Note: the PDK is modified. The flow below ran on ASAP7 with modified .lib files, in which the cells' delays, pin capacitances and power were randomly rescaled. The results are therefore not those of the original ASAP7. The other PDK files (.lef, .gds, wire RC) are unchanged.

<file path="config.mk">
export PLATFORM = asap7
export DESIGN_NAME = isp_decimate
export DESIGN_NICKNAME = d
export VERILOG_FILES = /design/src/rtl/isp_decimate.sv
export SDC_FILE = /design/constraint.sdc
export NUM_CORES = 1
export LEC_CHECK = 0
export BC_NLDM_LIB_FILES = /design/modified/asap7sc7p5t_AO_RVT_FF_nldm_211120.lib /design/modified/asap7sc7p5t_INVBUF_RVT_FF_nldm_220122.lib /design/modified/asap7sc7p5t_OA_RVT_FF_nldm_211120.lib /design/modified/asap7sc7p5t_SIMPLE_RVT_FF_nldm_211120.lib /design/modified/asap7sc7p5t_SEQ_RVT_FF_nldm_220123.lib
export BUFFER_PORTS_ARGS = -buffer_cell BUFx2_ASAP7_75t_R
export CAP_MARGIN = 20
export CORE_MARGIN = 2.5
export CORE_UTILIZATION = 60
export CORNER = BC
export DETAILED_ROUTE_END_ITERATION = 10
export PLACE_DENSITY = 0.89
export REMOVE_ABC_BUFFERS = 1
export SYNTH_ARGS = -nofsm -noshare
export SYNTH_HDL_FRONTEND = slang
export SYNTH_SLANG_ARGS = --single-unit
</file>
<file path="constraint.sdc">
# times in ps, capacitances in fF
create_clock -name clk -period 680 [get_ports clk]
set_input_delay 34 -clock clk [delete_from_list [all_inputs] [get_ports clk]]
set_output_delay 34 -clock clk [all_outputs]
set_load 3 [all_outputs]
</file>
<file path="src/rtl/isp_decimate.sv">
// -----------------------------------------------------------------------------
// isp_decimate
//   Pixel-stream decimator. Rows are kept when (row mod 2^shift_y) == 0.
//   Within a kept row, each channel is averaged over groups of 2^shift_x
//   consecutive pixels. With the latched enable at 0 every beat passes through
//   unchanged. Enable and shifts are sampled only on an accepted fstart beat,
//   so settings change only at frame boundaries.
//
// Handshake: an input beat is accepted when in_valid && out_ready. An output
//   beat is consumed when out_valid && in_ready. The output is a single
//   register; out_ready = in_ready || !out_valid, so upstream may push
//   whenever the register is empty or is being drained this cycle. While
//   out_valid=1 and in_ready=0, out_data/out_user are held.
//
// Ports
//   clk, reset         clock, synchronous active-high reset
//   in_valid/in_data   upstream pixel (channel k at [k*COLOR_DEPTH +: COLOR_DEPTH])
//   in_user            [0]=hstart, [1]=fstart, [7:2] sideband
//   out_valid/out_data decimated pixel
//   out_user           [0]=first output of row, [1]=first output of frame,
//                      [7:2] from the last input of the group
//   in_ready           downstream ready
//   out_ready          ready to upstream
//   isp_ctrl           control word, bit EN_BIT enables decimation
//   shift_x, shift_y   log2 of horizontal / vertical decimation factors
// -----------------------------------------------------------------------------
module isp_decimate #(
    parameter int CHANNELS    = 3,
    parameter int COLOR_DEPTH = 8,
    parameter int EN_BIT      = 9
) (
    input  logic                            clk,
    input  logic                            reset,
    input  logic                            in_valid,
    input  logic [CHANNELS*COLOR_DEPTH-1:0] in_data,
    input  logic [7:0]                      in_user,
    output logic                            out_valid,
    output logic [CHANNELS*COLOR_DEPTH-1:0] out_data,
    output logic [7:0]                      out_user,
    input  logic                            in_ready,
    output logic                            out_ready,
    input  logic [15:0]                     isp_ctrl,
    input  logic [1:0]                      shift_x,
    input  logic [1:0]                      shift_y
);

    localparam int DW = CHANNELS * COLOR_DEPTH;
    localparam int AW = COLOR_DEPTH + 3;  // holds 8 full-scale samples

    localparam logic [0:0] WAIT_FRAME = 1'b0;
    localparam logic [0:0] RUN        = 1'b1;

    logic [0:0]                   state;
    logic                         en_q;
    logic [1:0]                   sx_q;
    logic [1:0]                   sy_q;
    logic [2:0]                   row_q;   // mod-8 is enough for factors up to 8
    logic [3:0]                   cnt_q;
    logic [CHANNELS-1:0][AW-1:0]  acc_q;
    logic                         row_first_q;
    logic                         frame_first_q;

    logic                         accept;
    logic                         fs;
    logic                         hs;
    logic                         first_px;
    logic                         live;
    logic                         en_e;
    logic [1:0]                   sx_e;
    logic [1:0]                   sy_e;
    logic [2:0]                   row_e;
    logic [2:0]                   ymask;
    logic                         kept;
    logic [3:0]                   cnt_next;
    logic                         group_done;
    logic                         rf_e;
    logic                         ff_e;
    logic                         emit;
    logic [CHANNELS-1:0][AW-1:0]  acc_sum;
    logic [DW-1:0]                dec_data;

    // Only EN_BIT of the control word is used.
    logic unused_ctrl;
    assign unused_ctrl = ^isp_ctrl;

    assign out_ready = in_ready || !out_valid;

    always_comb begin
        accept   = in_valid && out_ready;
        fs       = in_user[1];
        hs       = in_user[0];
        first_px = fs || hs;
        // An fstart beat is processed even from WAIT_FRAME.
        live     = accept && (state == RUN || fs);
        // The fstart beat itself already uses the settings it carries.
        en_e     = fs ? isp_ctrl[EN_BIT] : en_q;
        sx_e     = fs ? shift_x : sx_q;
        sy_e     = fs ? shift_y : sy_q;
        row_e    = fs ? 3'd0 : (hs ? row_q + 3'd1 : row_q);
        ymask    = 3'((4'd1 << sy_e) - 4'd1);
        kept     = (row_e & ymask) == 3'd0;
        // hstart/fstart start a fresh group: any partial group is dropped.
        cnt_next   = (first_px ? 4'd0 : cnt_q) + 4'd1;
        group_done = cnt_next == (4'd1 << sx_e);
        rf_e       = first_px || row_first_q;
        ff_e       = fs || frame_first_q;
        acc_sum    = '0;
        dec_data   = '0;
        for (int k = 0; k < CHANNELS; k++) begin
            acc_sum[k] = (first_px ? AW'(0) : acc_q[k])
                       + AW'(in_data[k*COLOR_DEPTH +: COLOR_DEPTH]);
            dec_data[k*COLOR_DEPTH +: COLOR_DEPTH] = COLOR_DEPTH'(acc_sum[k] >> sx_e);
        end
        emit = live && (!en_e || (kept && group_done));
    end

    always_ff @(posedge clk) begin
        if (reset) begin
            state         <= WAIT_FRAME;
            en_q          <= 1'b0;
            sx_q          <= 2'd0;
            sy_q          <= 2'd0;
            row_q         <= 3'd0;
            cnt_q         <= 4'd0;
            acc_q         <= '0;
            row_first_q   <= 1'b0;
            frame_first_q <= 1'b0;
            out_valid     <= 1'b0;
            out_data      <= '0;
            out_user      <= 8'd0;
        end else begin
            // emit implies accept, which implies the register is free.
            if (emit) begin
                out_valid <= 1'b1;
            end else if (in_ready) begin
                out_valid <= 1'b0;
            end

            if (accept && fs) begin
                state <= RUN;
                en_q  <= isp_ctrl[EN_BIT];
                sx_q  <= shift_x;
                sy_q  <= shift_y;
            end

            if (live) begin
                row_q         <= row_e;
                row_first_q   <= rf_e;
                frame_first_q <= ff_e;
                if (!en_e) begin
                    out_data <= in_data;
                    out_user <= in_user;
                    acc_q    <= '0;
                    cnt_q    <= 4'd0;
                end else if (kept && group_done) begin
                    out_data      <= dec_data;
                    out_user      <= {in_user[7:2], ff_e, rf_e};
                    row_first_q   <= 1'b0;
                    frame_first_q <= 1'b0;
                    acc_q         <= '0;
                    cnt_q         <= 4'd0;
                end else if (kept) begin
                    acc_q <= acc_sum;
                    cnt_q <= cnt_next;
                end else begin
                    acc_q <= '0;
                    cnt_q <= 4'd0;
                end
            end
        end
    end

endmodule

</file>
<file path="asap7_excerpts/config.mk">
# Excerpt of asap7/config.mk
# The design's config.mk overrides what is set with ?=.
export DONT_USE_CELLS          = *x1p*_ASAP7* *xp*_ASAP7*
export DONT_USE_CELLS          += SDF* ICG*
export IO_PLACER_H             ?= M4
export IO_PLACER_V             ?= M5
export MIN_ROUTING_LAYER       ?= M2
export MIN_CLK_ROUTING_LAYER   ?= M4
export MAX_ROUTING_LAYER       ?= M7
</file>
<file path="asap7_excerpts/tech.lef">
# Excerpt of asap7/lef/asap7_tech_1x_201209.lef
LAYER M1
  TYPE ROUTING ;
  DIRECTION VERTICAL ;
  PITCH 0.036 ;
  WIDTH 0.018 ;
END M1
LAYER M2
  TYPE ROUTING ;
  DIRECTION HORIZONTAL ;
  WIDTH 0.018 ;
  PITCH 0.045 0.036 ;
END M2
LAYER M3
  TYPE ROUTING ;
  DIRECTION VERTICAL ;
  PITCH 0.036 ;
  WIDTH 0.018 ;
END M3
LAYER M4
  TYPE ROUTING ;
  DIRECTION HORIZONTAL ;
  PITCH 0.048 ;
  WIDTH 0.024 ;
END M4
LAYER M5
  TYPE ROUTING ;
  DIRECTION VERTICAL ;
  PITCH 0.048 ;
  WIDTH 0.024 ;
END M5
LAYER M6
  TYPE ROUTING ;
  DIRECTION HORIZONTAL ;
  PITCH 0.064 ;
  WIDTH 0.032 ;
END M6
LAYER M7
  TYPE ROUTING ;
  DIRECTION VERTICAL ;
  PITCH 0.064 ;
  WIDTH 0.032 ;
  TYPE ROUTING ;
  DIRECTION VERTICAL ;
END M7
# Excerpt of asap7/lef/asap7sc7p5t_28_R_1x_220121a.lef
SITE asap7sc7p5t
  CLASS CORE ;
  SIZE 0.054 BY 0.270 ;
END asap7sc7p5t
</file>
<file path="asap7_excerpts/setRC.tcl">
# Excerpt of asap7/setRC.tcl
# Resistance in kohm and capacitance in fF, per um of wire. Final timing uses extracted values instead.
set_layer_rc -layer M2 -resistance 4.62311E-02 -capacitance 1.84542E-01
set_layer_rc -layer M3 -resistance 3.63251E-02 -capacitance 1.53955E-01
set_layer_rc -layer M4 -resistance 2.03083E-02 -capacitance 1.89434E-01
set_layer_rc -layer M5 -resistance 1.93005E-02 -capacitance 1.71593E-01
set_layer_rc -layer M6 -resistance 1.18619E-02 -capacitance 1.76146E-01
set_layer_rc -layer M7 -resistance 1.25311E-02 -capacitance 1.47030E-01
set_wire_rc -signal -resistance 3.23151E-02 -capacitance 1.73323E-01
set_wire_rc -clock -resistance 5.13971E-02 -capacitance 1.44549E-01
</file>
<file path="asap7_excerpts/modified/cells.lib">
/* modified .lib: these are not the original PDK's values */
/* An excerpt, not the whole library; the values are the modified ones that the flow read. Cells:
   for some kinds of gate, the type with the most total area after synthesis of the first run. It
   also covers part of the worst setup path after synthesis of the first run. Delay tables are given
   for some arcs of that path, cut to the rows and columns near its slews and loads. Of an arc's
   conditions, only those that set its delay on the path are kept. Further tables are examples, with
   their first few index points only. All files have the units and conditions of the first.
   Everything else is left out. */
/* /design/modified/asap7sc7p5t_AO_RVT_FF_nldm_211120.lib (modified) */
library (asap7sc7p5t_AO_RVT_FF_nldm_211120) {
  delay_model : table_lookup;
  capacitive_load_unit (1,ff);
  leakage_power_unit : "1pW";
  time_unit : "1ps";
  voltage_unit : "1V";
  input_threshold_pct_fall : 50;
  input_threshold_pct_rise : 50;
  nom_voltage : 0.77;
  output_threshold_pct_fall : 50;
  output_threshold_pct_rise : 50;
  slew_lower_threshold_pct_fall : 10;
  slew_lower_threshold_pct_rise : 10;
  slew_upper_threshold_pct_fall : 90;
  slew_upper_threshold_pct_rise : 90;
  lu_table_template (delay_template_7x7_x1) {
    variable_1 : input_net_transition;
    variable_2 : total_output_net_capacitance;
  }
  cell (AO21x1_ASAP7_75t_R) {
    area : 0.08748;
    leakage_power () {
      value : 140.246;
    }
    pin (Y) {
      direction : output;
      function : "(A1 * A2) + (B)";
      max_capacitance : 46.08;
    }
    pin (A1) {
      direction : input;
      capacitance : 0.409205;
      rise_capacitance : 0.409205;
      fall_capacitance : 0.403654;
    }
    pin (A2) {
      direction : input;
      capacitance : 0.418554;
      rise_capacitance : 0.418554;
      fall_capacitance : 0.418441;
    }
    pin (B) {
      direction : input;
      capacitance : 0.418746;
      rise_capacitance : 0.4137;
      fall_capacitance : 0.418746;
    }
  }
  cell (AOI22x1_ASAP7_75t_R) {
    area : 0.1458;
    pin (Y) {
      direction : output;
      function : "(!A1 * !B1) + (!A1 * !B2) + (!A2 * !B1) + (!A2 * !B2)";
      max_capacitance : 46.08;
      timing () {
        related_pin : "B2";
        timing_sense : negative_unate;
        timing_type : combinational;
        when : "(!A1 * A2 * B1)";
        cell_rise (delay_template_7x7_x1) {
          index_1 ("5, 10, 20");
          index_2 ("0.72, 1.44");
          values ( \
            "13.6765, 16.6561", \
            "15.4283, 18.423", \
            "18.1928, 21.6609" \
          );
        }
      }
    }
    pin (A1) {
      direction : input;
      capacitance : 0.791281;
      rise_capacitance : 0.791281;
      fall_capacitance : 0.780067;
    }
    pin (A2) {
      direction : input;
      capacitance : 0.881074;
      rise_capacitance : 0.881074;
      fall_capacitance : 0.88079;
    }
    pin (B1) {
      direction : input;
      capacitance : 0.728105;
      rise_capacitance : 0.727624;
      fall_capacitance : 0.728105;
    }
    pin (B2) {
      direction : input;
      capacitance : 0.82405;
      rise_capacitance : 0.814407;
      fall_capacitance : 0.82405;
    }
  }
}
/* /design/modified/asap7sc7p5t_INVBUF_RVT_FF_nldm_220122.lib (modified) */
library (asap7sc7p5t_INVBUF_RVT_FF_nldm_211120) {
  lu_table_template (delay_template_7x7_x1) {
    variable_1 : input_net_transition;
    variable_2 : total_output_net_capacitance;
  }
  cell (BUFx2_ASAP7_75t_R) {
    area : 0.0729;
    leakage_power () {
      value : 110.463;
    }
    pin (Y) {
      direction : output;
      function : "A";
      max_capacitance : 92.16;
      timing () {
        related_pin : "A";
        timing_sense : positive_unate;
        timing_type : combinational;
        cell_fall (delay_template_7x7_x1) {
          index_1 ("5, 10");
          index_2 ("1.44, 2.88, 5.76");
          values ( \
            "16.2081, 18.8827, 23.4994", \
            "18.1899, 20.8666, 25.4479" \
          );
        }
      }
    }
    pin (A) {
      direction : input;
      capacitance : 0.484715;
      rise_capacitance : 0.484715;
      fall_capacitance : 0.484433;
    }
  }
  cell (INVx1_ASAP7_75t_R) {
    area : 0.04374;
    leakage_power () {
      value : 51.5336;
    }
    pin (Y) {
      direction : output;
      function : "!A";
      max_capacitance : 46.08;
      timing () {
        related_pin : "A";
        timing_sense : negative_unate;
        timing_type : combinational;
        cell_rise (delay_template_7x7_x1) {
          index_1 ("5, 10, 20");
          index_2 ("0.72, 1.44");
          values ( \
            "8.28838, 11.4399", \
            "10.647, 14.1236", \
            "13.985, 18.6029" \
          );
        }
      }
    }
    pin (A) {
      direction : input;
      capacitance : 0.629019;
      rise_capacitance : 0.628984;
      fall_capacitance : 0.629019;
    }
  }
}
/* /design/modified/asap7sc7p5t_OA_RVT_FF_nldm_211120.lib (modified) */
library (asap7sc7p5t_OA_RVT_FF_nldm_211120) {
  lu_table_template (delay_template_7x7_x1) {
    variable_1 : input_net_transition;
    variable_2 : total_output_net_capacitance;
  }
  power_lut_template (power_template_7x7_x1) {
    variable_1 : input_transition_time;
    variable_2 : total_output_net_capacitance;
  }
  cell (OA211x2_ASAP7_75t_R) {
    area : 0.11664;
    leakage_power () {
      value : 220.839;
    }
    pin (Y) {
      direction : output;
      function : "(A1 * B * C) + (A2 * B * C)";
      max_capacitance : 92.16;
      internal_power () {
        related_pin : "C";
        when : "(!A1 * A2 * B)";
        rise_power (power_template_7x7_x1) {
          index_1 ("5, 10");
          index_2 ("1.44, 2.88, 5.76");
          values ( \
            "0.292664, 0.300315, 0.31209", \
            "0.28995, 0.297342, 0.309219" \
          );
        }
      }
    }
    pin (A1) {
      direction : input;
      capacitance : 0.384228;
      rise_capacitance : 0.381014;
      fall_capacitance : 0.384228;
    }
    pin (A2) {
      direction : input;
      capacitance : 0.404997;
      rise_capacitance : 0.404748;
      fall_capacitance : 0.404997;
    }
    pin (B) {
      direction : input;
      capacitance : 0.310282;
      rise_capacitance : 0.310282;
      fall_capacitance : 0.305507;
    }
    pin (C) {
      direction : input;
      capacitance : 0.317555;
      rise_capacitance : 0.317555;
      fall_capacitance : 0.311791;
    }
  }
  cell (OA31x2_ASAP7_75t_R) {
    area : 0.2187;
    pin (Y) {
      direction : output;
      function : "(A1 * B1) + (A2 * B1) + (A3 * B1)";
      max_capacitance : 92.16;
      timing () {
        related_pin : "B1";
        timing_sense : positive_unate;
        timing_type : combinational;
        when : "(A1 * A2 * !A3)";
        cell_fall (delay_template_7x7_x1) {
          index_1 ("5, 10, 20");
          index_2 ("1.44, 2.88, 5.76");
          values ( \
            "27.6682, 31.597, 37.9346", \
            "30.1956, 34.1244, 40.4636", \
            "35.074, 38.9783, 45.3196" \
          );
        }
      }
    }
    pin (A1) {
      direction : input;
      capacitance : 0.69357;
      rise_capacitance : 0.680699;
      fall_capacitance : 0.69357;
    }
    pin (A2) {
      direction : input;
      capacitance : 0.696628;
      rise_capacitance : 0.68533;
      fall_capacitance : 0.696628;
    }
    pin (A3) {
      direction : input;
      capacitance : 0.82267;
      rise_capacitance : 0.82267;
      fall_capacitance : 0.821541;
    }
    pin (B1) {
      direction : input;
      capacitance : 0.394876;
      rise_capacitance : 0.394876;
      fall_capacitance : 0.389534;
    }
  }
}
/* /design/modified/asap7sc7p5t_SIMPLE_RVT_FF_nldm_211120.lib (modified) */
library (asap7sc7p5t_SIMPLE_RVT_FF_nldm_250407) {
  lu_table_template (delay_template_7x7) {
    variable_1 : input_net_transition;
    variable_2 : total_output_net_capacitance;
  }
  power_lut_template (power_template_7x7) {
    variable_1 : input_transition_time;
    variable_2 : total_output_net_capacitance;
  }
  cell (AND2x2_ASAP7_75t_R) {
    area : 0.08748;
    cell_leakage_power : 166.329;
    leakage_power () {
      value : 166.329;
    }
    pin (Y) {
      direction : output;
      function : "(A * B)";
      max_capacitance : 92.16;
      timing () {
        related_pin : "B";
        timing_sense : positive_unate;
        timing_type : combinational;
        cell_fall (delay_template_7x7) {
          index_1 ("20, 40, 80");
          index_2 ("1.44, 2.88");
          values ( \
            "24.2128, 27.087", \
            "30.4177, 33.4737", \
            "39.1902, 42.4834" \
          );
        }
      }
      internal_power () {
        related_pin : "B";
        rise_power (power_template_7x7) {
          index_1 ("5, 10");
          index_2 ("1.44, 2.88, 5.76");
          values ( \
            "0.444655, 0.459504, 0.473796", \
            "0.437931, 0.45091, 0.466648" \
          );
        }
      }
    }
    pin (A) {
      direction : input;
      capacitance : 0.361937;
      rise_capacitance : 0.361937;
      fall_capacitance : 0.354711;
    }
    pin (B) {
      direction : input;
      capacitance : 0.369287;
      rise_capacitance : 0.368729;
      fall_capacitance : 0.369287;
    }
  }
  cell (FAx1_ASAP7_75t_R) {
    area : 0.20412;
    cell_leakage_power : 194.876;
    leakage_power () {
      value : 194.876;
    }
    pin (CON) {
      direction : output;
      function : "(!A * !B) + (!A * !CI) + (!B * !CI)";
      max_capacitance : 46.08;
      timing () {
        related_pin : "CI";
        timing_sense : negative_unate;
        timing_type : combinational;
        when : "(A * !B)";
        cell_fall (delay_template_7x7) {
          index_1 ("40, 80");
          index_2 ("0.72, 1.44, 2.88");
          values ( \
            "24.2636, 29.5134, 38.3902", \
            "30.4979, 37.315, 49.0137" \
          );
        }
      }
    }
    pin (SN) {
      direction : output;
      function : "(A * B * !CI) + (A * !B * CI) + (!A * B * CI) + (!A * !B * !CI)";
      max_capacitance : 46.08;
    }
    pin (A) {
      direction : input;
      capacitance : 1.45073;
      rise_capacitance : 1.45073;
      fall_capacitance : 1.44939;
    }
    pin (B) {
      direction : input;
      capacitance : 1.59181;
      rise_capacitance : 1.58948;
      fall_capacitance : 1.59181;
    }
    pin (CI) {
      direction : input;
      capacitance : 1.17242;
      rise_capacitance : 1.17082;
      fall_capacitance : 1.17242;
    }
  }
  cell (NAND2x1_ASAP7_75t_R) {
    area : 0.08748;
    cell_leakage_power : 113.916;
    leakage_power () {
      value : 113.916;
    }
    pin (Y) {
      direction : output;
      function : "(!A) + (!B)";
      max_capacitance : 46.08;
      timing () {
        related_pin : "A";
        timing_sense : negative_unate;
        timing_type : combinational;
        cell_rise (delay_template_7x7) {
          index_1 ("5, 10, 20");
          index_2 ("0.72, 1.44, 2.88");
          values ( \
            "12.4079, 15.6115, 21.8389", \
            "15.0304, 18.2531, 24.5229", \
            "19.6709, 23.5054, 30.0224" \
          );
        }
      }
    }
    pin (A) {
      direction : input;
      capacitance : 0.744496;
      rise_capacitance : 0.744496;
      fall_capacitance : 0.721264;
    }
    pin (B) {
      direction : input;
      capacitance : 0.745579;
      rise_capacitance : 0.744469;
      fall_capacitance : 0.745579;
    }
  }
  cell (NOR2x1_ASAP7_75t_R) {
    area : 0.08748;
    cell_leakage_power : 99.5442;
    leakage_power () {
      value : 99.5442;
    }
    pin (Y) {
      direction : output;
      function : "(!A * !B)";
      max_capacitance : 46.08;
      timing () {
        related_pin : "A";
        timing_sense : negative_unate;
        timing_type : combinational;
        cell_rise (delay_template_7x7) {
          index_1 ("5, 10, 20");
          index_2 ("0.72, 1.44, 2.88");
          values ( \
            "6.58985, 8.42458, 12.0131", \
            "7.77353, 9.66682, 13.2732", \
            "9.29849, 11.5558, 15.5631" \
          );
        }
      }
    }
    pin (A) {
      direction : input;
      capacitance : 1.04586;
      rise_capacitance : 1.01064;
      fall_capacitance : 1.04586;
    }
    pin (B) {
      direction : input;
      capacitance : 1.06002;
      rise_capacitance : 1.06002;
      fall_capacitance : 1.05814;
    }
  }
  cell (OR3x1_ASAP7_75t_R) {
    area : 0.08748;
    cell_leakage_power : 103.386;
    leakage_power () {
      value : 103.386;
    }
    pin (Y) {
      direction : output;
      function : "(A) + (B) + (C)";
      max_capacitance : 46.08;
      timing () {
        related_pin : "C";
        timing_sense : positive_unate;
        timing_type : combinational;
        cell_fall (delay_template_7x7) {
          index_1 ("5, 10, 20, 40");
          index_2 ("0.72, 1.44");
          values ( \
            "23.5002, 26.5551", \
            "24.5527, 27.6063", \
            "26.5789, 29.6185", \
            "29.6147, 32.7546" \
          );
        }
      }
    }
    pin (A) {
      direction : input;
      capacitance : 0.424902;
      rise_capacitance : 0.424902;
      fall_capacitance : 0.424104;
    }
    pin (B) {
      direction : input;
      capacitance : 0.398572;
      rise_capacitance : 0.390949;
      fall_capacitance : 0.398572;
    }
    pin (C) {
      direction : input;
      capacitance : 0.420074;
      rise_capacitance : 0.411556;
      fall_capacitance : 0.420074;
    }
  }
  cell (XNOR2x2_ASAP7_75t_R) {
    area : 0.16038;
    cell_leakage_power : 186.782;
    leakage_power () {
      value : 186.782;
    }
    pin (Y) {
      direction : output;
      function : "(A * B) + (!A * !B)";
      max_capacitance : 92.16;
      timing () {
        related_pin : "B";
        timing_sense : negative_unate;
        timing_type : combinational;
        when : "!A";
        cell_fall (delay_template_7x7) {
          index_1 ("20, 40");
          index_2 ("1.44, 2.88, 5.76");
          values ( \
            "50.9135, 55.6808, 63.5192", \
            "55.7765, 60.4999, 68.271" \
          );
        }
      }
    }
    pin (A) {
      direction : input;
      capacitance : 0.725101;
      rise_capacitance : 0.720806;
      fall_capacitance : 0.725101;
    }
    pin (B) {
      direction : input;
      capacitance : 0.679608;
      rise_capacitance : 0.679608;
      fall_capacitance : 0.615205;
    }
  }
}
/* /design/modified/asap7sc7p5t_SEQ_RVT_FF_nldm_220123.lib (modified) */
library (asap7sc7p5t_SEQ_RVT_FF_nldm_220123) {
  lu_table_template (delay_template_7x7) {
    variable_1 : input_net_transition;
    variable_2 : total_output_net_capacitance;
  }
  power_lut_template (passive_power_template_7x1) {
    variable_1 : input_transition_time;
  }
  cell (DFFHQNx1_ASAP7_75t_R) {
    area : 0.2916;
    leakage_power () {
      value : 251.666;
    }
    pin (QN) {
      direction : output;
      function : "IQN";
      max_capacitance : 46.08;
      timing () {
        related_pin : "CLK";
        timing_sense : non_unate;
        timing_type : rising_edge;
        cell_rise (delay_template_7x7) {
          index_1 ("5, 10");
          index_2 ("0.72, 1.44, 2.88");
          values ( \
            "41.181, 45.2452, 51.8901", \
            "43.0999, 47.1155, 53.7681" \
          );
        }
      }
    }
    pin (CLK) {
      direction : input;
      capacitance : 0.433268;
      rise_capacitance : 0.429483;
      fall_capacitance : 0.433268;
      internal_power () {
        when : "(!D * !QN)";
        fall_power (passive_power_template_7x1) {
          index_1 ("5, 10, 20");
          values ( \
            "0.627747, 0.62268, 0.61817" \
          );
        }
      }
    }
    pin (D) {
      direction : input;
      capacitance : 0.51572;
      rise_capacitance : 0.51572;
      fall_capacitance : 0.513982;
    }
    ff (IQN,IQNN) {
      clocked_on : "CLK";
      next_state : "!D";
    }
  }
}
</file>
(results with the modified .lib)
Use of the excerpt's cells after synthesis of the first run
- instances and area (library cell ; count ; total area (µm²)):
    DFFHQNx1 ; 81 ; 23.620
    OA211x2 ; 53 ; 6.182
    AND2x2 ; 66 ; 5.774
    AO21x1 ; 63 ; 5.511
    BUFx2 ; 73 ; 5.322
    XNOR2x2 ; 30 ; 4.811
    INVx1 ; 92 ; 4.024
    OR3x1 ; 42 ; 3.674
    NAND2x1 ; 40 ; 3.499
    NOR2x1 ; 28 ; 2.449
    AOI22x1 ; 7 ; 1.021
    FAx1 ; 5 ; 1.021
    OA31x2 ; 2 ; 0.437
    other types (32) ; 248 ; 30.079
    total ; 830 ; 97.424

Cell delays on the worst setup path before layout of the first run
OpenSTA, ideal clock, no wires.
- kind: in2reg
- arrival at the input port: 34.0 ps
- arcs (library cell ; arc ; edges ; slew at the input (ps) ; fanout ; output load (fF) ; arc delay (ps) ; output arrival (ps)):
    BUFx6f ; A->Y ; fall->fall ; 0.0 ; 10 ; 6.40 ; 14.4 ; 48.4
    BUFx6f ; A->Y ; fall->fall ; 10.6 ; 10 ; 5.40 ; 18.1 ; 66.5
    BUFx2 ; A->Y ; fall->fall ; 9.7 ; 10 ; 4.47 ; 23.3 ; 89.8
    OR3x1 ; C->Y ; fall->fall ; 17.2 ; 1 ; 0.48 ; 25.0 ; 114.8
    BUFx2 ; A->Y ; fall->fall ; 8.9 ; 1 ; 1.59 ; 18.0 ; 132.9
    FAx1 ; B->CON ; fall->rise ; 8.9 ; 2 ; 2.05 ; 29.1 ; 162.0
    FAx1 ; CI->CON ; rise->fall ; 49.0 ; 3 ; 1.43 ; 31.2 ; 193.2
    OR4x1 ; D->Y ; fall->fall ; 40.6 ; 1 ; 0.39 ; 34.3 ; 227.5
    OA31x2 ; B1->Y ; fall->fall ; 10.2 ; 2 ; 0.66 ; 28.2 ; 255.7
    AO221x1 ; B1->Y ; fall->fall ; 11.2 ; 1 ; 0.82 ; 32.4 ; 288.0
    AOI22x1 ; B2->Y ; fall->rise ; 14.5 ; 1 ; 0.68 ; 16.5 ; 304.5
    XNOR2x2 ; B->Y ; rise->fall ; 20.6 ; 4 ; 2.49 ; 54.5 ; 359.1
    AND2x2 ; B->Y ; fall->fall ; 20.6 ; 1 ; 0.82 ; 23.2 ; 382.2
    AOI21x1 ; B->Y ; fall->rise ; 7.7 ; 2 ; 0.82 ; 13.4 ; 395.6
    OA211x2 ; A2->Y ; rise->rise ; 19.1 ; 1 ; 0.29 ; 29.8 ; 425.5
    AO22x1 ; A2->Y ; rise->rise ; 9.9 ; 1 ; 0.48 ; 25.8 ; 451.2
    BUFx2 ; A->Y ; rise->rise ; 12.0 ; 1 ; 0.52 ; 16.3 ; 467.5
- arrival time: 467.5 ps
- data required time: 661.7 ps
- path slack: 194.2 ps

(results with the modified .lib)
==> run_results.csv, run 1 <==
group,metric,value,unit
sta,hold_viol,0,
grt,grt_pass1_vias,6609,
yosys,syn_avg_cell_area,0.117,sq um
setup_path,cp_data_required_time,730,ps
layout,fin_util,64.1,%
yosys,seq_area_frac_synth,24.2,%
setup_path,r2r_start,"acc_q[22]$_SDFFE_PP0P_",
layout,final_area,101,sq um
sta,slew_violations,0,
yosys,ys_dominant_reg_cell,"DFFHQNx1",
layout,diodes,0,
floorplanning,start_util,61.8,%
yosys,synth_area,97.4,sq um
detailed_routing,wl_per_cell,2.26,um
grt,grt_overflow_total,0,
setup_path,startpoint_type,"register",
yosys,yosys.area.top_type_share,24.2,%
yosys,yosys.area_share.simple,22.7,%
detailed_routing,first_iter_violations,191,
setup_path,cpMaxStageDelayCell,"XNOR2x2",
yosys,synthArstFlopShare,0,%
setup_path,reg2reg_slack,223,ps
placement,port_buffers,74,
outcome,status,"finished, final reports clean",
layout,fill_cells,870,
detailed_routing,ant_nets,0,
layout,seq_area,23.6,sq um
clock_network,path_clk_slew,20,ps
sta,min_period,457,ps
grt,grt_pass1_wl,3.31,mm
flow_run,cap_violations,0,
pwr,worst_ir_drop_vdd,1540,uV
sta,rsz0062_at_grt,"false",
setup_path,crit_type,"reg -> reg",
detailed_routing,drc,0,
clock_network,cts_buffers,9,
yosys,synth-xor-area-share,7.18,%
setup_path,worstPathArrival,508,ps
yosys,ys_ff_latch,81,
setup_path,critPathBufInv,0,
sta,fmax,2190,MHz
yosys,synth-compound-area-share,33.2,%
setup_path,cp_top_family,"compound AO/OA/AOI/OAI gates",
sta,tns,0,ps
grt,grtUsageTotal,7.90,%
yosys,yosys.area_share.adder,1.59,%
setup_path,critPathCaptureType,"register",
detailed_routing,vias,7464,
yosys,yosys-top-cells-count,"92 x INVx1, 81 x DFFHQNx1, 73 x BUFx2",
yosys,synth_comb_area_leader,"compound AO/OA/AOI/OAI gates",
placement,dp_hpwl,1.50,mm
setup_path,max_stage_delay,57,ps
floorplanning,rows,46,
setup_path,path_cells,"OR3x1, OR2x2, FAx1, FAx1, OR4x1, OA31x2, AO221x1, AOI22x1, XNOR2x2, OR2x2, OA211x2, AOI211x1, OA21x2",
floorplanning,io_pins,90,
sta,max_slew.worst_pin.slew,207,ps
detailed_routing,viasPerCell,7.99,
floorplanning,fp.dieW,17.7,um
clock_network,insertion_delay,58,ps
layout,drive_above_1_share,40.6,%
yosys,synth_top_area_cell,"DFFHQNx1",
sta,min_period_over_period,67.3,%
sta,relSlewSlack,35.3,%
floorplanning,core,158,sq um
yosys,synth_area_leaders,"DFFHQNx1 24%, OA211x2 6.3%, OA21x2 6.2%",
yosys,yosysWarnings,1,
clock_network,clkSinkCount,81,
grt,grt_max_degree,49,
floorplanning,die_h,17.7,um
clock_network,clockBufferDepth,2,
pwr,powerDensity,4130,nW/um^2
placement,place_area,99.5,sq um
layout,layout.nets,899,
clock_network,htreeDepth,3,
yosys,yosysMostFrequentCell,"INVx1",
setup_path,critPathMaxFanout,4,
layout,multi_input_area,63.0,sq um
setup_path,cp-startpoint,"acc_q[22]$_SDFFE_PP0P_",
clock_network,cts_tree,"done",
yosys,synthCells,830,
layout,areaGrowthSynthToFinish,3.67,%
sta,report.final.setup_viol,0,
floorplanning,die-area,315,sq um
yosys,ys_types,45,
detailed_routing,wl,2.11,mm
detailed_routing,first_pass_iters,4,
pwr,leakagePower,107,nW
hold_path,hold_path.class,"in -> reg",
clock_network,cts_resized,0,
clock_network,cts-root-buf,"BUFx4",
sta,clock_skew,3.93,ps
hold_path,min-delay-start,"shift_y[0]",
placement,place.gp.congestion,0.563,
==> final timing paths <==
path	endpoint	cells past startpoint
setup / recovery	out_data[21]$_SDFFE_PP0P_	13
hold / removal	sy_q[0]$_SDFFE_PP0P_	2
setup reg to reg	out_data[21]$_SDFFE_PP0P_	13
hold reg to reg	frame_first_q$_SDFFE_PP0P_	1
==> placed cells by master, fill, tap and decap left out, types with 28 or more instances in the layout <==
cell / Yosys / routed
AND2x2: 66 / 66
INVx1: 92 / 92
NOR2x1: 28 / 28
XNOR2x2: 30 / 30
OA21x2: 59 / 59
BUFx2: 73 / 77
DFFHQNx1: 81 / 81
NAND2x1: 40 / 40
OA211x2: 53 / 53
AO21x1: 63 / 63
OR3x1: 42 / 42
==> logic make-up after synthesis <==
kind of cell,Yosys count
DFF,81
buffers and inverters,179
AOI/OAI and AO/OA,279
and+or+nand+nor,239
xor gates and xnor gates,43
adders and majority gates,9
==> registers in the layout (all words and copies together), names as in the netlist <==
| signal | flops |
|---|---|
| frame_first_q | 1 |
| cnt_q | 4 |
| en_q | 1 |
| out_data | 24 |
| sx_q | 2 |
| row_q | 3 |
| out_valid | 1 |
| out_user | 8 |
| acc_q | 33 |
| sy_q | 2 |
| row_first_q | 1 |
| state | 1 |
==> stage by stage <==
step / total power, mW / hold slack (ps) / setup WS, ps / std cells
2_1_floorplan: 0.278 / 28.0 / 240 / 744
3_3_place_gp: 0.313 / 44.0 / 166 / 918
3_5_place_dp: 0.314 / 44.3 / 161 / 918
4_1_cts: 0.418 / 3.13 / 224 / 934
5_1_grt: 0.429 / 0.334 / 210 / 934
6_report: 0.417 / 3.37 / 223 / 934
==> repair_timing <==
item                       4_1_cts  5_1_grt
hold buffers                     1        0
hold endpoints to repair         1        0
setup endpoints to repair        0        0
setup buffers                    0        0
==> metal layers <==
metal | part of all wire [%] | vias up | track usage, % | wire length (um)
M1 | - | 2853 | - | -
M5 | 2.8 | 4 | 1.86 | 60
M3 | 48 | 580 | 15.7 | 1020
M2 | 35 | 3972 | 18.0 | 743
M4 | 14 | 55 | 2.52 | 288
M6 | 0 | 0 | 0 | 0
M7 | 0 | - | 0 | 0
==> power by group <==
| part | total, mW | internal (mW) | switching [mW] |
|---|---|---|---|
| clock | 0.108 | 0.0528 | 0.0557 |
| combinational | 0.138 | 0.0744 | 0.0639 |
| sequential | 0.170 | 0.166 | 0.00487 |
==> layout make-up <==
| type | count | area share, % |
|---|---|---|
| tap | 92 | 2.66 |
| clock inverter | 3 | 0.202 |
| clock buffer | 12 | 1.17 |
| inverter | 93 | 4.04 |
| sequential | 81 | 23.4 |
| timing repair buffer | 83 | 6.16 |
| multi-input combinational | 570 | 62.4 |
No activity file was read; power rests on OpenSTA's default activity.
==> inputs of run 2 (changes only) <==
--- a/config.mk
+++ b/config.mk
@@ -9,10 +9,10 @@
 export BUFFER_PORTS_ARGS = -buffer_cell BUFx2_ASAP7_75t_R
 export CAP_MARGIN = 20
 export CORE_MARGIN = 2.5
-export CORE_UTILIZATION = 60
+export CORE_UTILIZATION = 54
 export CORNER = BC
 export DETAILED_ROUTE_END_ITERATION = 10
-export PLACE_DENSITY = 0.89
+export PLACE_DENSITY = 0.85
 export REMOVE_ABC_BUFFERS = 1
 export SYNTH_ARGS = -nofsm -noshare
 export SYNTH_HDL_FRONTEND = slang
==> constraint.sdc (replaced) <==
# times in ps, capacitances in fF
create_clock -name clk -period 370 [get_ports clk]
set_input_delay 18.5 -clock clk [delete_from_list [all_inputs] [get_ports clk]]
set_output_delay 18.5 -clock clk [all_outputs]
set_load 3 [all_outputs]
(results with the modified .lib)
==> run 2 against run 1 <==
  * Count of clock-buffer cells in the layout stayed put
  * Global-route usage up 0.11 points
  * First-iteration DRC count grew 7.9%
  * Combinational power increased by 120%
  * Core utilization is 0.88 points lower
  * The run now ends with negative setup slack unresolved
  * Clock power up 98%
  * Flip-flop and latch count unchanged
  * Non-clock buffer count increased by 117
  * Worst setup slack got worse by 280 ps
  * Worst hold slack worse by 1.8 ps
==> run_results.csv, run 2 (synthesized netlist as in run 1, its figures left out) <==
group,metric,value,unit
pwr,worst_ir_drop_vdd,2110,uV
sta,relSlewSlack,64.1,%
setup_path,reg2reg_slack,-62,ps
layout,drive_above_1_share,48.0,%
detailed_routing,ant_nets,0,
hold_path,worstHoldPathCells,3,
grt,grt_pass1_wl,3.58,mm
layout,reg_top3,"acc_q (33), out_data (24), out_user (8)",
sta,fmax,2320,MHz
pwr,leakagePower,122,nW
clock_network,cts_buffers,9,
hold_path,hold_path.class,"in -> reg",
layout,diodes,0,
setup_path,crit_type,"reg -> reg",
sta,min_period,432,ps
layout,areaGrowthSynthToFinish,14.9,%
detailed_routing,wl,2.33,mm
setup_path,critPathMaxFanout,4,
layout,fin_cells,1058,
outcome,violations,"negative setup slack",
grt,grt_max_degree,51,
setup_path,r2r_start,"acc_q[22]$_SDFFE_PP0P_",
layout,mostFrequentLayoutCells,"96 x BUFx2, 92 x INVx1, 92 x BUFx3, 80 x DFFHQNx1, 66 x AND2x2",
clock_network,path_clk_slew,21,ps
sta,clock_skew,4.67,ps
hold_path,min-delay-start,"reset",
layout,layout.nets,1016,
outcome,status,"finished, violations left",
floorplanning,start_util,55.0,%
sta,slew_violations,0,
placement,place.gp.congestion,0.574,
detailed_routing,first_pass_iters,4,
detailed_routing,viasPerCell,7.65,
clock_network,insertion_delay,59,ps
detailed_routing,first_iter_violations,206,
sta,hold_viol,0,
flow_run,cap_violations,0,
setup_path,cp_data_required_time,419,ps
clock_network,clkSinkCount,81,
layout,largest_reg_flops,33,
floorplanning,die-area,340,sq um
clock_network,cts_tree,"done",
setup_path,r2r_end,"out_data[22]$_SDFFE_PP0P_",
setup_path,worstPathArrival,481,ps
layout,seq_area,23.6,sq um
setup_path,reg2reg_depth,13,
hold_path,min_to,"out_user[0]$_SDFFE_PP0P_",
placement,dp_hpwl,1.72,mm
setup_path,cp-startpoint,"acc_q[22]$_SDFFE_PP0P_",
layout,top_register,"acc_q",
clock_network,htreeDepth,3,
floorplanning,die_h,18.4,um
floorplanning,rows,49,
detailed_routing,wl_per_cell,2.20,um
sta,rsz0062_at_grt,"true",
setup_path,critPathCaptureType,"register",
layout,final_common_cell,"BUFx2",
detailed_routing,vias,8096,
setup_path,startpoint_type,"register",
grt,grt_overflow_total,0,
clock_network,clockBufferDepth,2,
pwr,power.total,0.827,mW
detailed_routing,drc,0,
sta,fin_ws,-61.8,ps
placement,port_buffers,74,
floorplanning,core,177,sq um
grt,grtUsageTotal,8.00,%
layout,multi_input_area,63.0,sq um
clock_network,cts-root-buf,"BUFx4",
sta,max_slew.worst_pin.slew,115,ps
layout,fill_cells,914,
pwr,powerDensity,7380,nW/um^2
grt,grt_pass1_vias,7272,
sta,min_period_over_period,117,%
floorplanning,io_pins,90,
placement,place_inst,1010,
sta,report.final.setup_viol,19,
floorplanning,fp.dieW,18.4,um
## run 2: worst max path at each step
stage,to,slack [ps],cells after the start
final,out_data[22]$_SDFFE_PP0P_,-62,13
after global routing,out_data[21]$_SDFFE_PP0P_,-78,13
after floorplan,out_data[21]$_SDFFE_PP0P_,-70,13
after detailed placement,out_data[21]$_SDFFE_PP0P_,-71,13
after global placement,out_data[21]$_SDFFE_PP0P_,-66,13
after CTS,out_data[21]$_SDFFE_PP0P_,-60,13
## run 2: power breakdown
part / total, mW / switching [mW] / internal [mW]
sequential: 0.313 / 0.00856 / 0.304
clock: 0.214 / 0.110 / 0.103
combinational: 0.301 / 0.127 / 0.173
total: 0.827 / 0.246 / 0.580
## run 2: area by class of cell
type | count | area share [%]
clock buffer | 12 | 1.09
clock inverter | 4 | 0.273
inverter | 93 | 3.65
multi-input combinational | 570 | 56.3
sequential | 81 | 21.1
tap | 98 | 2.55
timing repair buffer | 200 | 15.1
## run 2: per-stage QoR
step                      setup slack (ps)  cell area, sq um  TNS [ps]  hold slack, ps  util (%)
after detailed placement             -71.5               108     -1451            44.4      60.9
final                                -61.8               112      -661            1.59      63.2
after CTS                            -59.9               111      -631           0.253      62.8
after global placement               -65.6               108     -1245            43.8      60.9
after floorplan                      -70.0              90.7      -992            12.5         -
after global routing                 -77.7               112      -876          0.0698      63.2
## run 2: what timing repair did
item	CTS	global route
gates resized for setup	0	2
setup buffers	7	5
pin swaps	25	19
hold buffers	17	4
setup endpoints to repair	19	28
hold endpoints to repair	14	4
## run 2: routing by layer
metal	part of all wire, %	up-vias	global-route usage [%]	wire, um
M5	4.2	0	2.87	99
M7	0	-	0	0
M2	34	4312	17.6	791
M4	13	95	1.81	295
M3	49	599	16.4	1140
M6	0	0	0	0
M1	-	3090	-	-
## run 2: critical path, cell delays in order, from the launching register on
cell	delay (ps)
DFFHQNx1	50
OR3x1	29
OR2x2	22
FAx1	28
FAx1	26
OR4x1	34
OA31x2	29
AO221x1	33
AOI22x1	17
XNOR2x2	54
AND2x2	24
AOI21x1	17
OA211x2	33
AO22x1	28
==> inputs of run 3 (changes only) <==
--- a/config.mk
+++ b/config.mk
@@ -5,8 +5,9 @@
 export SDC_FILE = /design/constraint.sdc
 export NUM_CORES = 1
 export LEC_CHECK = 0
+export ABC_CLOCK_PERIOD_IN_PS = 370
 export BC_NLDM_LIB_FILES = /design/modified/asap7sc7p5t_AO_RVT_FF_nldm_211120.lib /design/modified/asap7sc7p5t_INVBUF_RVT_FF_nldm_220122.lib /design/modified/asap7sc7p5t_OA_RVT_FF_nldm_211120.lib /design/modified/asap7sc7p5t_SIMPLE_RVT_FF_nldm_211120.lib /design/modified/asap7sc7p5t_SEQ_RVT_FF_nldm_220123.lib
-export BUFFER_PORTS_ARGS = -buffer_cell BUFx2_ASAP7_75t_R
+export BUFFER_PORTS_ARGS = -buffer_cell BUFx4_ASAP7_75t_R
 export CAP_MARGIN = 20
 export CORE_MARGIN = 2.5
 export CORE_UTILIZATION = 54
@@ -14,6 +15,7 @@
 export DETAILED_ROUTE_END_ITERATION = 10
 export PLACE_DENSITY = 0.85
 export REMOVE_ABC_BUFFERS = 1
+export SKIP_CTS_REPAIR_TIMING = 1
 export SYNTH_ARGS = -nofsm -noshare
 export SYNTH_HDL_FRONTEND = slang
 export SYNTH_SLANG_ARGS = --single-unit
(results with the modified .lib)
==> run 3 against run 2 <==
  * The run still ends with negative setup slack unresolved
  * Combinational power increased by 6%
  * Sequential share of layout area decreased by 0.44 points
  * Final area increased by 2.1%
  * Sequential power barely moved
  * Non-clock buffer count increased by 3
  * Global-route usage fell by 0.055 points
  * Register-to-register slack barely moved
  * Core utilization is 1.3 points higher
  * Maximum frequency decreased by 0.20%
  * Clock power decreased by 4%
  * Largest cell class unchanged
==> run_results.csv, run 3 (synthesized netlist as in run 1, its figures left out) <==
group,metric,value,unit
pwr,worst_ir_drop_vdd,2490,uV
sta,relSlewSlack,68.1,%
detailed_routing,first_iter_violations,227,
detailed_routing,vias,8058,
layout,fin_util,64.5,%
layout,diodes,0,
clock_network,htreeDepth,3,
flow_run,cap_violations,0,
sta,report.final.setup_viol,19,
layout,final_common_cell,"BUFx3",
setup_path,cp.depth,13,
sta,rsz0062_at_grt,"true",
placement,dp_hpwl,1.72,mm
setup_path,startpoint_type,"register",
floorplanning,die_h,18.4,um
setup_path,r2r_start,"acc_q[22]$_SDFFE_PP0P_",
floorplanning,fp.dieW,18.4,um
layout,largest_reg_flops,33,
outcome,violations,"negative setup slack",
pwr,p_seq_share,37.3,%
clock_network,clockBufferDepth,2,
detailed_routing,wl,2.28,mm
outcome,status,"finished, violations left",
sta,min_period,433,ps
clock_network,cts_tree,"done",
setup_path,cp_data_required_time,419,ps
clock_network,insertion_delay,58,ps
grt,grt_pass1_vias,7178,
setup_path,cpMaxStageDelayCell,"XNOR2x2",
detailed_routing,drc,0,
floorplanning,rows,49,
setup_path,r2r_end,"out_data[21]$_SDFFE_PP0P_",
pwr,swShare,29.7,%
setup_path,critPathCaptureType,"register",
pwr,power.share.clock,24.6,%
sta,max_slew.worst_pin.slew,102,ps
hold_path,min-delay-start,"reset",
floorplanning,core,177,sq um
setup_path,crit_type,"reg -> reg",
layout,fin_cells,1061,
placement,place_inst,1022,
layout,top_register,"acc_q",
setup_path,reg2reg_slack,-63,ps
layout,mostFrequentLayoutCells,"106 x BUFx3, 92 x INVx1, 83 x BUFx4, 81 x DFFHQNx1, 66 x AND2x2",
floorplanning,die-area,340,sq um
sta,fin_ws,-62.7,ps
sta,fmax,2310,MHz
layout,areaGrowthSynthToFinish,17.3,%
pwr,p_switching,0.249,mW
pwr,p_int,0.590,mW
grt,grt_overflow_total,0,
detailed_routing,ant_nets,0,
clock_network,cts_buffers,9,
grt,grtUsageTotal,7.95,%
placement,place.gp.congestion,0.571,
detailed_routing,wl_m4,267,um
detailed_routing,route.m3.wl,1.13,mm
sta,clock_skew,3.79,ps
hold_path,hold_path.class,"in -> reg",
detailed_routing,wl_per_cell,2.15,um
setup_path,critPathBufInv,0,
sta,tns,-664,ps
floorplanning,io_pins,90,
sta,hold_viol,0,
grt,grt_max_degree,46,
layout,drive_above_1_share,48.2,%
sta,slew_violations,0,
pwr,p_comb_share,38.2,%
floorplanning,start_util,55.0,%
clock_network,path_clk_slew,23,ps
pwr,power.total,0.839,mW
sta,min_period_over_period,117,%
clock_network,cts-root-buf,"BUFx4",
layout,reg_top3,"acc_q (33), out_data (24), out_user (8)",
layout,fill_cells,921,
setup_path,path_cells,"OR3x1, OR2x2, FAx1, FAx1, OR4x1, OA31x2, AO221x1, AOI22x1, XNOR2x2, OR2x2, OA211x2, AOI211x1, OA21x2",
placement,port_buffers,74,
setup_path,worstPathArrival,482,ps
detailed_routing,viasPerCell,7.59,
setup_path,reg2reg_depth,13,
setup_path,critPathMaxFanout,4,
pwr,powerDensity,7340,nW/um^2
setup_path,cp_top_family,"compound AO/OA/AOI/OAI gates",
setup_path,max_stage_delay,55,ps
pwr,leakagePower,125,nW
setup_path,cp-startpoint,"acc_q[22]$_SDFFE_PP0P_",
placement,dp_slack,-75.8,ps
clock_network,clkSinkCount,81,
detailed_routing,first_pass_iters,4,
grt,grt_pass1_wl,3.56,mm
setup_path,worstSetupEndpoint,"out_data[21]$_SDFFE_PP0P_",
layout,layout.nets,1019,
detailed_routing,m2_length,791,um
run 3: layout make-up:
type                    instances  area, sq um  share of cell area, %
multi-input cells             570         63.1                   55.2
flip-flops and latches         81         23.6                   20.7
repair buffers                203         19.2                   16.8
inverters                      93         4.08                   3.57
well taps                      98         2.86                   2.50
clock buffers                  10         1.04                  0.906
clock inverters                 6        0.467                  0.408
run 3: worst reg2reg max path: cells and delay by family (launching register included):
family	cells	stage delay (ps)
DFF	1	48
xor gates and xnor gates	1	56
adders and majority gates	2	55
and+or+nand+nor	4	107
AOI/OAI and AO/OA	6	159
run 3: layer usage:
metal / up-vias / track usage, % / share of wire [%]
M3: 554 / 16.4 / 49
M1: 3096 / - / -
M5: 0 / 2.53 / 4.1
M4: 100 / 1.97 / 12
M6: 0 / 0 / 0
M7: - / 0 / 0
M2: 4308 / 17.5 / 35
run 3: worst min path at each step:
stage,end,slack [ps],cells after the start
2_1_floorplan,acc_q[31]$_SDFFE_PP0P_,12,1
3_3_place_gp,frame_first_q$_SDFFE_PP0P_,44,1
3_5_place_dp,row_first_q$_SDFFE_PP0P_,44,1
4_1_cts,out_user[0]$_SDFFE_PP0P_,-13,2
5_1_grt,out_user[0]$_SDFFE_PP0P_,1,3
6_report,out_user[0]$_SDFFE_PP0P_,2,3
run 3: metrics by stage:
step,hold WS [ps],area [sq um]
after floorplan,12.5,90.7
after global placement,43.8,111
after detailed placement,44.2,111
after CTS,-12.8,112
after global routing,1.10,114
final,1.62,114
run 3: power groups by stage:
stage,sequential [mW],combinational [mW],clock [mW]
2_1_floorplan,0.323,0.189,0
3_3_place_gp,0.324,0.309,0
3_5_place_dp,0.324,0.312,0
4_1_cts,0.313,0.312,0.207
5_1_grt,0.313,0.333,0.217
6_report,0.313,0.320,0.206
